--- config.mk ---
export PLATFORM = asap7
export DESIGN_NAME = std_gray_fifo_ctrl
export DESIGN_NICKNAME = d
export VERILOG_FILES = /design/src/rtl/std_gray_fifo_ctrl.sv
export SDC_FILE = /design/constraint.sdc
export NUM_CORES = 1
export LEC_CHECK = 0
export BUFFER_PORTS_ARGS = -buffer_cell BUFx2_ASAP7_75t_R
export CORE_MARGIN = 3
export CORE_UTILIZATION = 50
export CORNER = BC
export DETAILED_ROUTE_END_ITERATION = 7
export PLACE_DENSITY = 0.81
export SLEW_MARGIN = 20
export SYNTH_ARGS = -nofsm -noshare
export SYNTH_HDL_FRONTEND = slang
export SYNTH_SLANG_ARGS = --single-unit
export TNS_END_PERCENT = 30
--- constraint.sdc ---
# times in ps, capacitances in fF
create_clock -name i_clk -period 240 [get_ports i_clk]
set_clock_uncertainty 5 [all_clocks]
set_input_delay 24 -clock i_clk [delete_from_list [all_inputs] [get_ports i_clk]]
set_output_delay 24 -clock i_clk [all_outputs]
set_load 5 [all_outputs]
--- src/rtl/std_gray_fifo_ctrl.sv ---
// Single-clock FIFO pointer controller with binary and gray-coded read/write pointers.
// Flags are derived from the next-state gray pointers and registered, so they carry no extra latency.
module std_gray_fifo_ctrl #(
  parameter int DEPTH       = 16,
  parameter int AFULL_LEVEL = DEPTH - 1,
  localparam int AW         = $clog2(DEPTH)
) (
  input  logic          i_clk,
  input  logic          i_rst,
  input  logic          i_clear,
  input  logic          i_push,
  input  logic          i_pop,
  output logic          o_push_ack,
  output logic          o_pop_ack,
  output logic [AW-1:0] o_wr_addr,
  output logic [AW-1:0] o_rd_addr,
  output logic [AW:0]   o_wr_ptr_gray,
  output logic [AW:0]   o_rd_ptr_gray,
  output logic [AW:0]   o_count,
  output logic          o_empty,
  output logic          o_full,
  output logic          o_almost_full,
  output logic          o_overflow,
  output logic          o_underflow
);

  localparam int PW = AW + 1;
  localparam logic [AW:0] AFULL_LVL = PW'(AFULL_LEVEL);
  // Inverting the two MSBs of the read gray pointer gives the write gray pointer
  // exactly DEPTH entries ahead; the shifted mask also covers AW == 1.
  localparam logic [AW:0] FULL_MASK = PW'(3) << (AW - 1);

  function automatic logic [AW:0] bin2gray(input logic [AW:0] b);
    return b ^ (b >> 1);
  endfunction

  logic [AW:0] wbin, rbin;
  logic [AW:0] wbin_nxt, rbin_nxt;
  logic [AW:0] wgray_nxt, rgray_nxt;
  logic [AW:0] count_nxt;
  logic        empty_nxt, full_nxt, afull_nxt;

  assign o_push_ack = i_push & ~o_full;
  assign o_pop_ack  = i_pop  & ~o_empty;
  assign o_wr_addr  = wbin[AW-1:0];
  assign o_rd_addr  = rbin[AW-1:0];

  always_comb begin
    wbin_nxt  = wbin + PW'(o_push_ack);
    rbin_nxt  = rbin + PW'(o_pop_ack);
    wgray_nxt = bin2gray(wbin_nxt);
    rgray_nxt = bin2gray(rbin_nxt);
    count_nxt = wbin_nxt - rbin_nxt;
    empty_nxt = (wgray_nxt == rgray_nxt);
    full_nxt  = (wgray_nxt == (rgray_nxt ^ FULL_MASK));
    afull_nxt = (count_nxt >= AFULL_LVL);
  end

  always_ff @(posedge i_clk or posedge i_rst) begin
    if (i_rst) begin
      wbin          <= '0;
      rbin          <= '0;
      o_wr_ptr_gray <= '0;
      o_rd_ptr_gray <= '0;
      o_count       <= '0;
      o_empty       <= 1'b1;
      o_full        <= 1'b0;
      o_almost_full <= 1'b0;
      o_overflow    <= 1'b0;
      o_underflow   <= 1'b0;
    end else if (i_clear) begin
      wbin          <= '0;
      rbin          <= '0;
      o_wr_ptr_gray <= '0;
      o_rd_ptr_gray <= '0;
      o_count       <= '0;
      o_empty       <= 1'b1;
      o_full        <= 1'b0;
      o_almost_full <= 1'b0;
      o_overflow    <= 1'b0;
      o_underflow   <= 1'b0;
    end else begin
      wbin          <= wbin_nxt;
      rbin          <= rbin_nxt;
      o_wr_ptr_gray <= wgray_nxt;
      o_rd_ptr_gray <= rgray_nxt;
      o_count       <= count_nxt;
      o_empty       <= empty_nxt;
      o_full        <= full_nxt;
      o_almost_full <= afull_nxt;
      o_overflow    <= o_overflow  | (i_push & o_full);
      o_underflow   <= o_underflow | (i_pop  & o_empty);
    end
  end

  a_gray_wr: assert property (@(posedge i_clk) disable iff (i_rst) o_wr_ptr_gray == bin2gray(wbin));
  a_gray_rd: assert property (@(posedge i_clk) disable iff (i_rst) o_rd_ptr_gray == bin2gray(rbin));
  a_flags:   assert property (@(posedge i_clk) disable iff (i_rst) !(o_full && o_empty));

endmodule

==> results of run 1 <==
worst max-delay path by stage:
stage                         end     from  slack [ps]
floorplan           o_almost_full  rbin[0]         -24
global placement    o_almost_full  o_empty         -13
detailed placement  o_almost_full  o_empty         -19
CTS                 o_almost_full  o_empty         -21
global route        o_almost_full  o_empty         -25
finish              o_almost_full  o_empty         -19
power breakdown:
group          internal [W]  total [W]  switching, W
clock             0.0000198  0.0000736     0.0000537
combinational     0.0000738   0.000159     0.0000855
sequential         0.000127   0.000134    0.00000702
total              0.000220   0.000367      0.000146
cell usage in the layout (no fill, tap or decap), types with 3 or more instances in the layout:
cell type and count:
BUFx3 25, AND2x2 12, NAND2x2 3, OA21x2 4, XNOR2x2 21, OR2x2 4, AO21x1 4, NOR2x1 11
DFFASRHQNx1 28, INVx1 30, TIEHIx1 28, OR3x1 3, AND3x1 5, BUFx2 38
cell families after synthesis:
group                      Yosys count
and+or+nand+nor                     46
buffers and inverters               35
DFF                                 28
xor gates and xnor gates            25
AOI/OAI and AO/OA                   16
adders and majority gates            2
other                                1
flip-flops by register name, indices dropped and copies added, names as in the netlist, 4 cells and up:
signal	cells
rbin	4
wbin	4
o_wr_ptr_gray	5
o_rd_ptr_gray	5
o_count	5
metal layers:
layer	routed length, um	part of all wire [%]	track usage [%]	vias up
M3	250	51	7.79	102
M5	16	3.3	1.11	0
M7	0	0	0	-
M1	-	-	-	606
M2	166	34	7.07	851
M6	0	0	0	0
M4	55	11	1.43	19
worst max-delay path, cell delays in order, from the launching register on:
cell and delay (ps):
DFFASRHQNx1 54, NAND2x2 12, BUFx3 19, NAND2x1 11, AND3x2 25, FAx1 22
BUFx3 21, OR3x1 20, OA221x2 20, OR3x1 23, AO32x2 26
layout make-up:
type / instances / area, sq um / share of cell area, %
Tap cell: 48 / 1.40 / 4.55
Clock buffer: 3 / 0.219 / 0.711
Sequential cell: 28 / 10.6 / 34.5
Inverter: 33 / 1.52 / 4.93
Multi-Input combinational cell: 89 / 10.8 / 35.2
Clock inverter: 1 / 0.0729 / 0.237
Tie cell: 28 / 1.22 / 3.98
Timing Repair Buffer: 61 / 4.88 / 15.9
stage by stage:
stage          setup slack (ps)  util [%]  instance area (sq um)  total power (W)
4_1_cts                   -20.5      70.3                   30.7         0.000369
5_1_grt                   -25.1      70.3                   30.7         0.000380
6_report                  -19.5      70.3                   30.7         0.000367
2_1_floorplan             -24.5         -                   24.3         0.000247
3_5_place_dp              -19.0      68.8                   30.1         0.000294
3_3_place_gp              -13.3      68.8                   30.1         0.000292
repair_timing:
action	4_1_cts	5_1_grt
pin swaps	3	1
gates resized for setup	1	0
hold buffers	1	0
endpoints found under the setup margin	3	5
hold endpoints to repair	2	0
setup buffers	3	0
==> metrics.cfg, run 1 <==
[outcome]
status = complete, but fails checks
violations = setup timing

[logic_synthesis]
yosysTopAreaCellShare_pct = 46.0
synth_seq_cells = 28
synthArstFlopShare_pct = 100
synth_comb_area_leader = simple AND/OR/NAND/NOR gates
syn_area_sq_um = 23.1
synth_area_leaders = DFFASRHQNx1 46%, XNOR2x2 15%, INVx1 5.7%
ys.warnings.count = 1
synth_compound_area_share_pct = 8.79
synthSimpleGateAreaFrac_pct = 18.5
avgSynthCellArea_sq_um = 0.151
yosys.area_share.adder_pct = 1.77
syn-instance-count = 153
synth_top_area_cell = DFFASRHQNx1
ys.flop_type = DFFASRHQNx1
yosysUniqueCellTypes = 30
synthTopCellsByCount = 30 x INVx1, 28 x DFFASRHQNx1, 21 x XNOR2x2, 12 x AND2x2, 11 x NOR2x1
synth_xor_area_share_pct = 17.5
synth_most_common_cell = INVx1
seq_area_frac_synth_pct = 46.0

[sta]
finalWorstSetupSlack_ps = -19.5
worstMarginPinSlew_ps = 106
period_share_pct = 108
finalSetupViolations = 3
max_freq_mhz = 3850
period_minus_slack_ps = 259
slew_viol_final = 0
fin_hold_ws_ps = 2.41
setup_tns_ps = -36.3
max-slew-margin-rel_pct = 66.9
rsz0062_at_grt = yes
hold_viol = 0

[floorplan]
rows = 24
die_h_um = 12.8
die_width_um = 12.8
core_area_sq_um = 43.7
pin_count = 35
dieArea_sq_um = 164
initial_core_util_pct = 52.7

[routing]
avgRoutedWirePerCell_um = 1.68
drcViolationCount = 0
first_pass_iters = 4
num_vias = 1578
antenna_left = 0
drt-total-wl_um = 488
detail_route.vias_per_cell = 5.42
drt_iter0_drc = 28

[placed_design]
hpwlAfterDp_um = 423
place.gp.congestion = 0.485
dp.cells = 283
io_buffers = 34

[hold_path]
hold_path_end = o_wr_ptr_gray[1]
hp-start = i_clear
hold_depth = 2
hp-class = in -> reg

[final_layout]
layout.cells.non_filler = 291
areaGrowthSynthToFinish_pct = 33.3
nets = 251
fillCellCount = 230
drive_above_1_share_pct = 50.6
diodes = 0

[clock_tree]
cts-root-buf = BUFx2
path_clk_slew_ps = 36
cts_inserted_buffers = 3
htree_levels = 1
clock_latency_ps = 39
cts_tree = done
clk_path_buf_depth = 2
clock-sinks = 28

[global_routing]
grt_use_total_pct = 3.61
globalRouteOverflowTotal = 0
grt_pass1_vias = 1464
grt_max_degree = 18
grt_pass1_wl_um = 755

[job]
max_cap_viol_count = 0

[power_and_ir_drop]
cellLeakagePower_nw = 17.4
peakVddDrop_uv = 3550
power.density_nw_per_um2 = 11900

[critical_path]
r2r_setup_slack_ps = -19
cp_data_arrival_time_ps = 294
worstSetupPathType = reg -> reg
r2r_end = o_almost_full
end_kind = flip-flop
cp_max_fo = 4
ff2ff_path_depth = 10
cp-start-kind = flip-flop
r2r_start = o_empty
required_ps = 274

Note: power is estimated with default switching activity, not from simulation.
==> inputs of run 2 (changes only) <==
CORE_UTILIZATION = 55   (was 50)
PLACE_DENSITY = 0.84   (was 0.81)
clock period = 277 ps   (was 240 ps; I/O delays follow)
==> run 2 against run 1 <==
Net effect:
- the flow now finishes without violations
- critical endpoint unchanged
- sequential share of layout area increased by 2.3 points
- total power decreased by 19%
- die area decreased by 4.9%
- global-route usage decreased by 0.12 points
- highest routed layer unchanged
- worst hold slack improved by 7.2 ps
- worst setup slack improved by 28 ps
- utilization increased by 1.9 points
==> metrics.cfg, run 2 (synthesis gave the netlist of run 1 again) <==
[outcome]
status = complete, no violations

[floorplan]
die_h_um = 12.5
pin_count = 35
rows = 23
dieArea_sq_um = 156
die_width_um = 12.5
initial_core_util_pct = 57.8
core_area_sq_um = 39.9

[job]
max_cap_viol_count = 0

[critical_path]
r2r_start = o_empty
cp_max_fo = 4
worstSetupPathType = reg -> reg
required_ps = 296
cp_data_arrival_time_ps = 287
r2r_end = o_almost_full
ff2ff_path_depth = 9
cp-start-kind = flip-flop
r2r_setup_slack_ps = 9
end_kind = flip-flop
critPathLaunch = o_empty

[sta]
period_share_pct = 96.8
worstMarginPinSlew_ps = 125
slew_viol_final = 0
hold_viol = 0
fin_hold_ws_ps = 9.57
finalSetupViolations = 0
setup_tns_ps = 0
period_minus_slack_ps = 268
max-slew-margin-rel_pct = 60.8
max_freq_mhz = 3730

[final_layout]
regArea_sq_um = 10.6
nets = 231
largestRegisters = o_count x5, o_rd_ptr_gray x5, o_wr_ptr_gray x5
fillCellCount = 211
multi_input_comb_area_sq_um = 10.8
drive_above_1_share_pct = 45.5
diodes = 0
areaGrowthSynthToFinish_pct = 24.9
final_cell_mix = 37 x BUFx2, 30 x INVx1, 28 x DFFASRHQNx1, 28 x TIEHIx1, 21 x XNOR2x2
layout_commonest_cell = BUFx2

[global_routing]
grt_max_degree = 21
grt_pass1_wl_um = 680
grt_use_total_pct = 3.49
grt_pass1_vias = 1356
globalRouteOverflowTotal = 0

[power_and_ir_drop]
cellLeakagePower_nw = 15.1
peakVddDrop_uv = 3950
p_total_w = 0.000297
power.density_nw_per_um2 = 10300

[routing]
avgRoutedWirePerCell_um = 1.65
first_pass_iters = 2
drt_iter0_drc = 30
num_vias = 1481
drcViolationCount = 0
antenna_left = 0
drt-total-wl_um = 441
detail_route.vias_per_cell = 5.53

[clock_tree]
clock-sinks = 28
cts_inserted_buffers = 3
cts_tree = done
clk_path_buf_depth = 2
htree_levels = 1
cts-hold-fix-buffers = 0
path_clk_slew_ps = 33
clock_latency_ps = 38
cts-root-buf = BUFx2

[hold_path]
hp-start = i_clear
hp-class = in -> reg
hold_depth = 2
hold_path_end = wbin[0]

[placed_design]
place.gp.congestion = 0.466
hpwlAfterDp_um = 371
io_buffers = 34

[run 2: cell count changes in the layout (fill, tap and decap cells not counted), sizes merged]
cell | before | now
BUF | 64 | 44
INV | 34 | 33
[run 2: worst max-delay path by stage]
stage / to / cells past startpoint / slack (ps)
final: o_almost_full / 9 / 9
after CTS: o_almost_full / 9 / 5
after detailed placement: o_almost_full / 9 / 10
after global routing: o_almost_full / 9 / -0.3
after floorplan: o_almost_full / 9 / 7
after global placement: o_almost_full / 9 / 13
[run 2: power by group]
group,total [W],switching (W),internal [W]
clock,0.0000572,0.0000423,0.0000150
sequential,0.000117,0.00000673,0.000110
combinational,0.000123,0.0000697,0.0000535
total,0.000297,0.000119,0.000178
[run 2: cell type report]
type | instances | share of cell area [%]
clock buffer | 3 | 0.759
inverter | 33 | 5.26
sequential | 28 | 36.8
timing repair buffer | 41 | 10.7
tie | 28 | 4.25
multi-input combinational | 89 | 37.5
tap | 46 | 4.66
[run 2: per-stage QoR]
step	util, %	instances	cell area, sq um	worst slack (ps)
6_report	72.2	268	28.8	8.81
5_1_grt	72.2	268	28.8	-0.349
4_1_cts	71.6	266	28.6	4.80
3_5_place_dp	71.1	263	28.4	10.3
3_3_place_gp	71.1	263	28.4	12.6
2_1_floorplan	-	180	24.2	6.51
[run 2: routing by layer]
layer	vias up	global-route usage [%]	share of wire [%]	routed length, um
M5	0	1.09	5.9	26
M2	799	6.13	30	131
M4	23	2.00	13	58
M6	0	0	0	0
M7	-	0	0	0
M1	565	-	-	-
M3	94	7.66	51	225
[run 2: worst max-delay path, cell delays in order (launching register included)]
cell and delay (ps):
DFFASRHQNx1 54, NAND2x2 17, INVx4 8, NAND2x2 11, XNOR2x2 30, FAx1 30, FAx1 43, NOR2x1 13
OA211x2 21, AO32x2 20
[run 2: what timing repair did]
item,CTS,global route
setup endpoints to repair,0,1
resized for setup,0,1
setup buffers,0,2
==> inputs of run 3 (changes only) <==
--- a/config.mk
+++ b/config.mk
@@ -7,2 +7,3 @@
 export LEC_CHECK = 0
+export ABC_AREA = 1
 export BUFFER_PORTS_ARGS = -buffer_cell BUFx2_ASAP7_75t_R
@@ -11,2 +12,3 @@
 export CORNER = BC
+export CTS_CLUSTER_SIZE = 40
 export DETAILED_ROUTE_END_ITERATION = 7
--- a/constraint.sdc
+++ b/constraint.sdc
@@ -5,2 +5,2 @@
 set_output_delay 27.7 -clock i_clk [all_outputs]
-set_load 5 [all_outputs]
+set_load 0.5 [all_outputs]
==> run 3 against run 2 <==
Net effect:
- the flow now finishes with violations (hold timing)
- wire length up 5.4%
- die area grew 5.3%
- first-iteration DRC count is 30% lower
- synthesized cell count increased by 18%
- area after synthesis is 10% higher
- cell count grew 11%
- cell area up 8.7%
- non-clock buffer count stayed put
- critical path type unchanged
- largest power group is now sequential cells
==> metrics.cfg, run 3 <==
[outcome]
status = complete, but fails checks
violations = hold timing

[routing]
first_pass_iters = 2
antenna_left = 0
detail_route.vias_per_cell = 5.25
drt-total-wl_um = 465
drcViolationCount = 0
avgRoutedWirePerCell_um = 1.57
num_vias = 1559
drt_iter0_drc = 21

[power_and_ir_drop]
p_switching_w = 0.000109
pwr-share-clk_pct = 25.3
swShare_pct = 36.1
p_comb_share_pct = 35.7
peakVddDrop_uv = 2880
power.density_nw_per_um2 = 9650
seqPwrFrac_pct = 38.9
cellLeakagePower_nw = 16.4
internal_power_w = 0.000193

[final_layout]
final_cell_mix = 38 x INVx1, 37 x BUFx2, 28 x NOR2x1, 28 x DFFASRHQNx1, 28 x TIEHIx1
diodes = 0
largestRegisters = o_count x5, o_rd_ptr_gray x5, o_wr_ptr_gray x5
nets = 257
layout_commonest_cell = INVx1
drive_above_1_share_pct = 34.9
multi_input_comb_area_sq_um = 12.8
areaGrowthSynthToFinish_pct = 23.0
regArea_sq_um = 10.6
fillCellCount = 251

[floorplan]
initial_core_util_pct = 58.2
pin_count = 35
dieArea_sq_um = 164
core_area_sq_um = 43.7
rows = 24
die_width_um = 12.8
die_h_um = 12.8

[placed_design]
place.gp.congestion = 0.509
hpwlAfterDp_um = 400
io_buffers = 34

[logic_synthesis]
syn-instance-count = 180
seq_area_frac_synth_pct = 41.7
ys.flop_type = DFFASRHQNx1
synthArstFlopShare_pct = 100
yosysUniqueCellTypes = 22
synthTopCellsByCount = 38 x INVx1, 28 x DFFASRHQNx1, 28 x NOR2x1, 19 x XOR2x2, 13 x NAND2x1
synth_most_common_cell = INVx1
ys.warnings.count = 1
synth_top_area_cell = DFFASRHQNx1
syn_area_sq_um = 25.5
avgSynthCellArea_sq_um = 0.141
yosysTopAreaCellShare_pct = 41.7
synth_seq_cells = 28
synth_area_leaders = DFFASRHQNx1 42%, XOR2x2 12%, NOR2x1 9.6%

[clock_tree]
cts-resized-gates = 0
clock_latency_ps = 39
clk_path_buf_depth = 2
htree_levels = 1
cts-root-buf = BUFx2
cts_tree = done
path_clk_slew_ps = 35
clock-sinks = 28
cts_inserted_buffers = 3

[critical_path]
r2r_setup_slack_ps = 8
cp_data_arrival_time_ps = 291
path_cells = NAND2x2, NAND2x1, NAND2x1, NOR2x1, FAx1, FAx1, NOR2x1, AND3x1, OAI21x1, OAI21x1
ff2ff_path_depth = 10
path_buf_inv = 0
cp_top_family = simple AND/OR/NAND/NOR gates
required_ps = 299
cp-start-kind = flip-flop
worstSetupPathType = reg -> reg
r2r_start = o_empty
cp_max_fo = 3
end_kind = flip-flop
slowest_stage = DFFASRHQNx1
critical-path-max-stage-delay_ps = 58
r2r_end = o_almost_full

[sta]
period_minus_slack_ps = 269
rsz0062_at_grt = no
fin_hold_ws_ps = -0.126
slew_viol_final = 0
finalSetupViolations = 0
period_share_pct = 97.1
setup_tns_ps = 0
max_freq_mhz = 3720
hold_viol = 1
max-slew-margin-rel_pct = 70.2
worstMarginPinSlew_ps = 95.2

[global_routing]
grt_pass1_vias = 1457
grt_max_degree = 18
grt_pass1_wl_um = 728
globalRouteOverflowTotal = 0
grt_use_total_pct = 3.45

[hold_path]
hp-class = in -> async

[job]
max_cap_viol_count = 0

-- run 3: routing by layer --
metal / part of all wire [%] / up-vias / GRT usage [%] / routed length (um)
M7: 0 / - / 0 / 0
M6: 0 / 0 / 0 / 0
M5: 3.0 / 0 / 0.811 / 14
M4: 12 / 16 / 1.98 / 54
M3: 48 / 62 / 6.92 / 222
M2: 37 / 860 / 7.02 / 173
M1: - / 621 / - / -
-- run 3: metrics by stage --
stage	utilization, %	cell area [sq um]	worst slack, ps	power (W)	std cells
2_1_floorplan	-	26.6	14.4	0.000200	207
3_3_place_gp	70.5	30.8	16.3	0.000227	292
3_5_place_dp	70.5	30.8	10.2	0.000228	292
4_1_cts	71.4	31.2	4.88	0.000304	296
5_1_grt	71.6	31.3	0.914	0.000313	297
6_report	71.6	31.3	8.03	0.000302	297
-- run 3: final cells by class --
cell class,count,share of cell area [%]
tie cells,28,3.91
flip-flops and latches,28,33.9
inverters,40,5.68
well taps,48,4.47
multi-input cells,108,40.9
clock buffers,4,1.26
repair buffers,41,9.87
-- run 3: power groups by stage --
| stage | combinational [W] | clock (W) | sequential (W) |
|---|---|---|---|
| after floorplan | 0.0000787 | 0 | 0.000121 |
| after global placement | 0.000107 | 0 | 0.000121 |
| after detailed placement | 0.000107 | 0 | 0.000121 |
| final | 0.000108 | 0.0000766 | 0.000118 |
| after CTS | 0.000108 | 0.0000779 | 0.000118 |
| after global routing | 0.000114 | 0.0000807 | 0.000118 |
-- run 3: how the worst max path moves through the flow --
| stage | start | endpoint | slack, ps | depth (start not counted) |
|---|---|---|---|---|
| final | o_empty | o_almost_full | 8 | 10 |
| after global routing | o_full | o_almost_full | 0.9 | 10 |
| after CTS | o_full | o_almost_full | 5 | 10 |
| after detailed placement | o_empty | o_almost_full | 10 | 10 |
| after global placement | o_empty | o_almost_full | 16 | 10 |
| after floorplan | o_empty | o_almost_full | 14 | 9 |
-- run 3: cell families (layout without fill, tap and decap cells) --
logic type / after synthesis / after routing / synth area share, %
adders and majority gates: 2 / 2 / 1.60
buffers and inverters: 43 / 85 / 7.85
other: 1 / 28 / 0.172
DFF: 28 / 28 / 41.7
xor gates and xnor gates: 22 / 22 / 14.0
AOI/OAI and AO/OA: 17 / 17 / 7.39
and+or+nand+nor: 67 / 67 / 27.3
-- run 3: worst register-to-register path, delay by kind of cell, from the launching register on --
kind / cells / stage delay, ps
fa+ha+maj: 2 / 76
flops: 1 / 58
simple gates: 6 / 102
compound gates: 2 / 17
-- run 3: repair_timing --
item,in CTS,in global routing
setup endpoints to repair,0,1
setup buffers,0,1
hold buffers,0,0
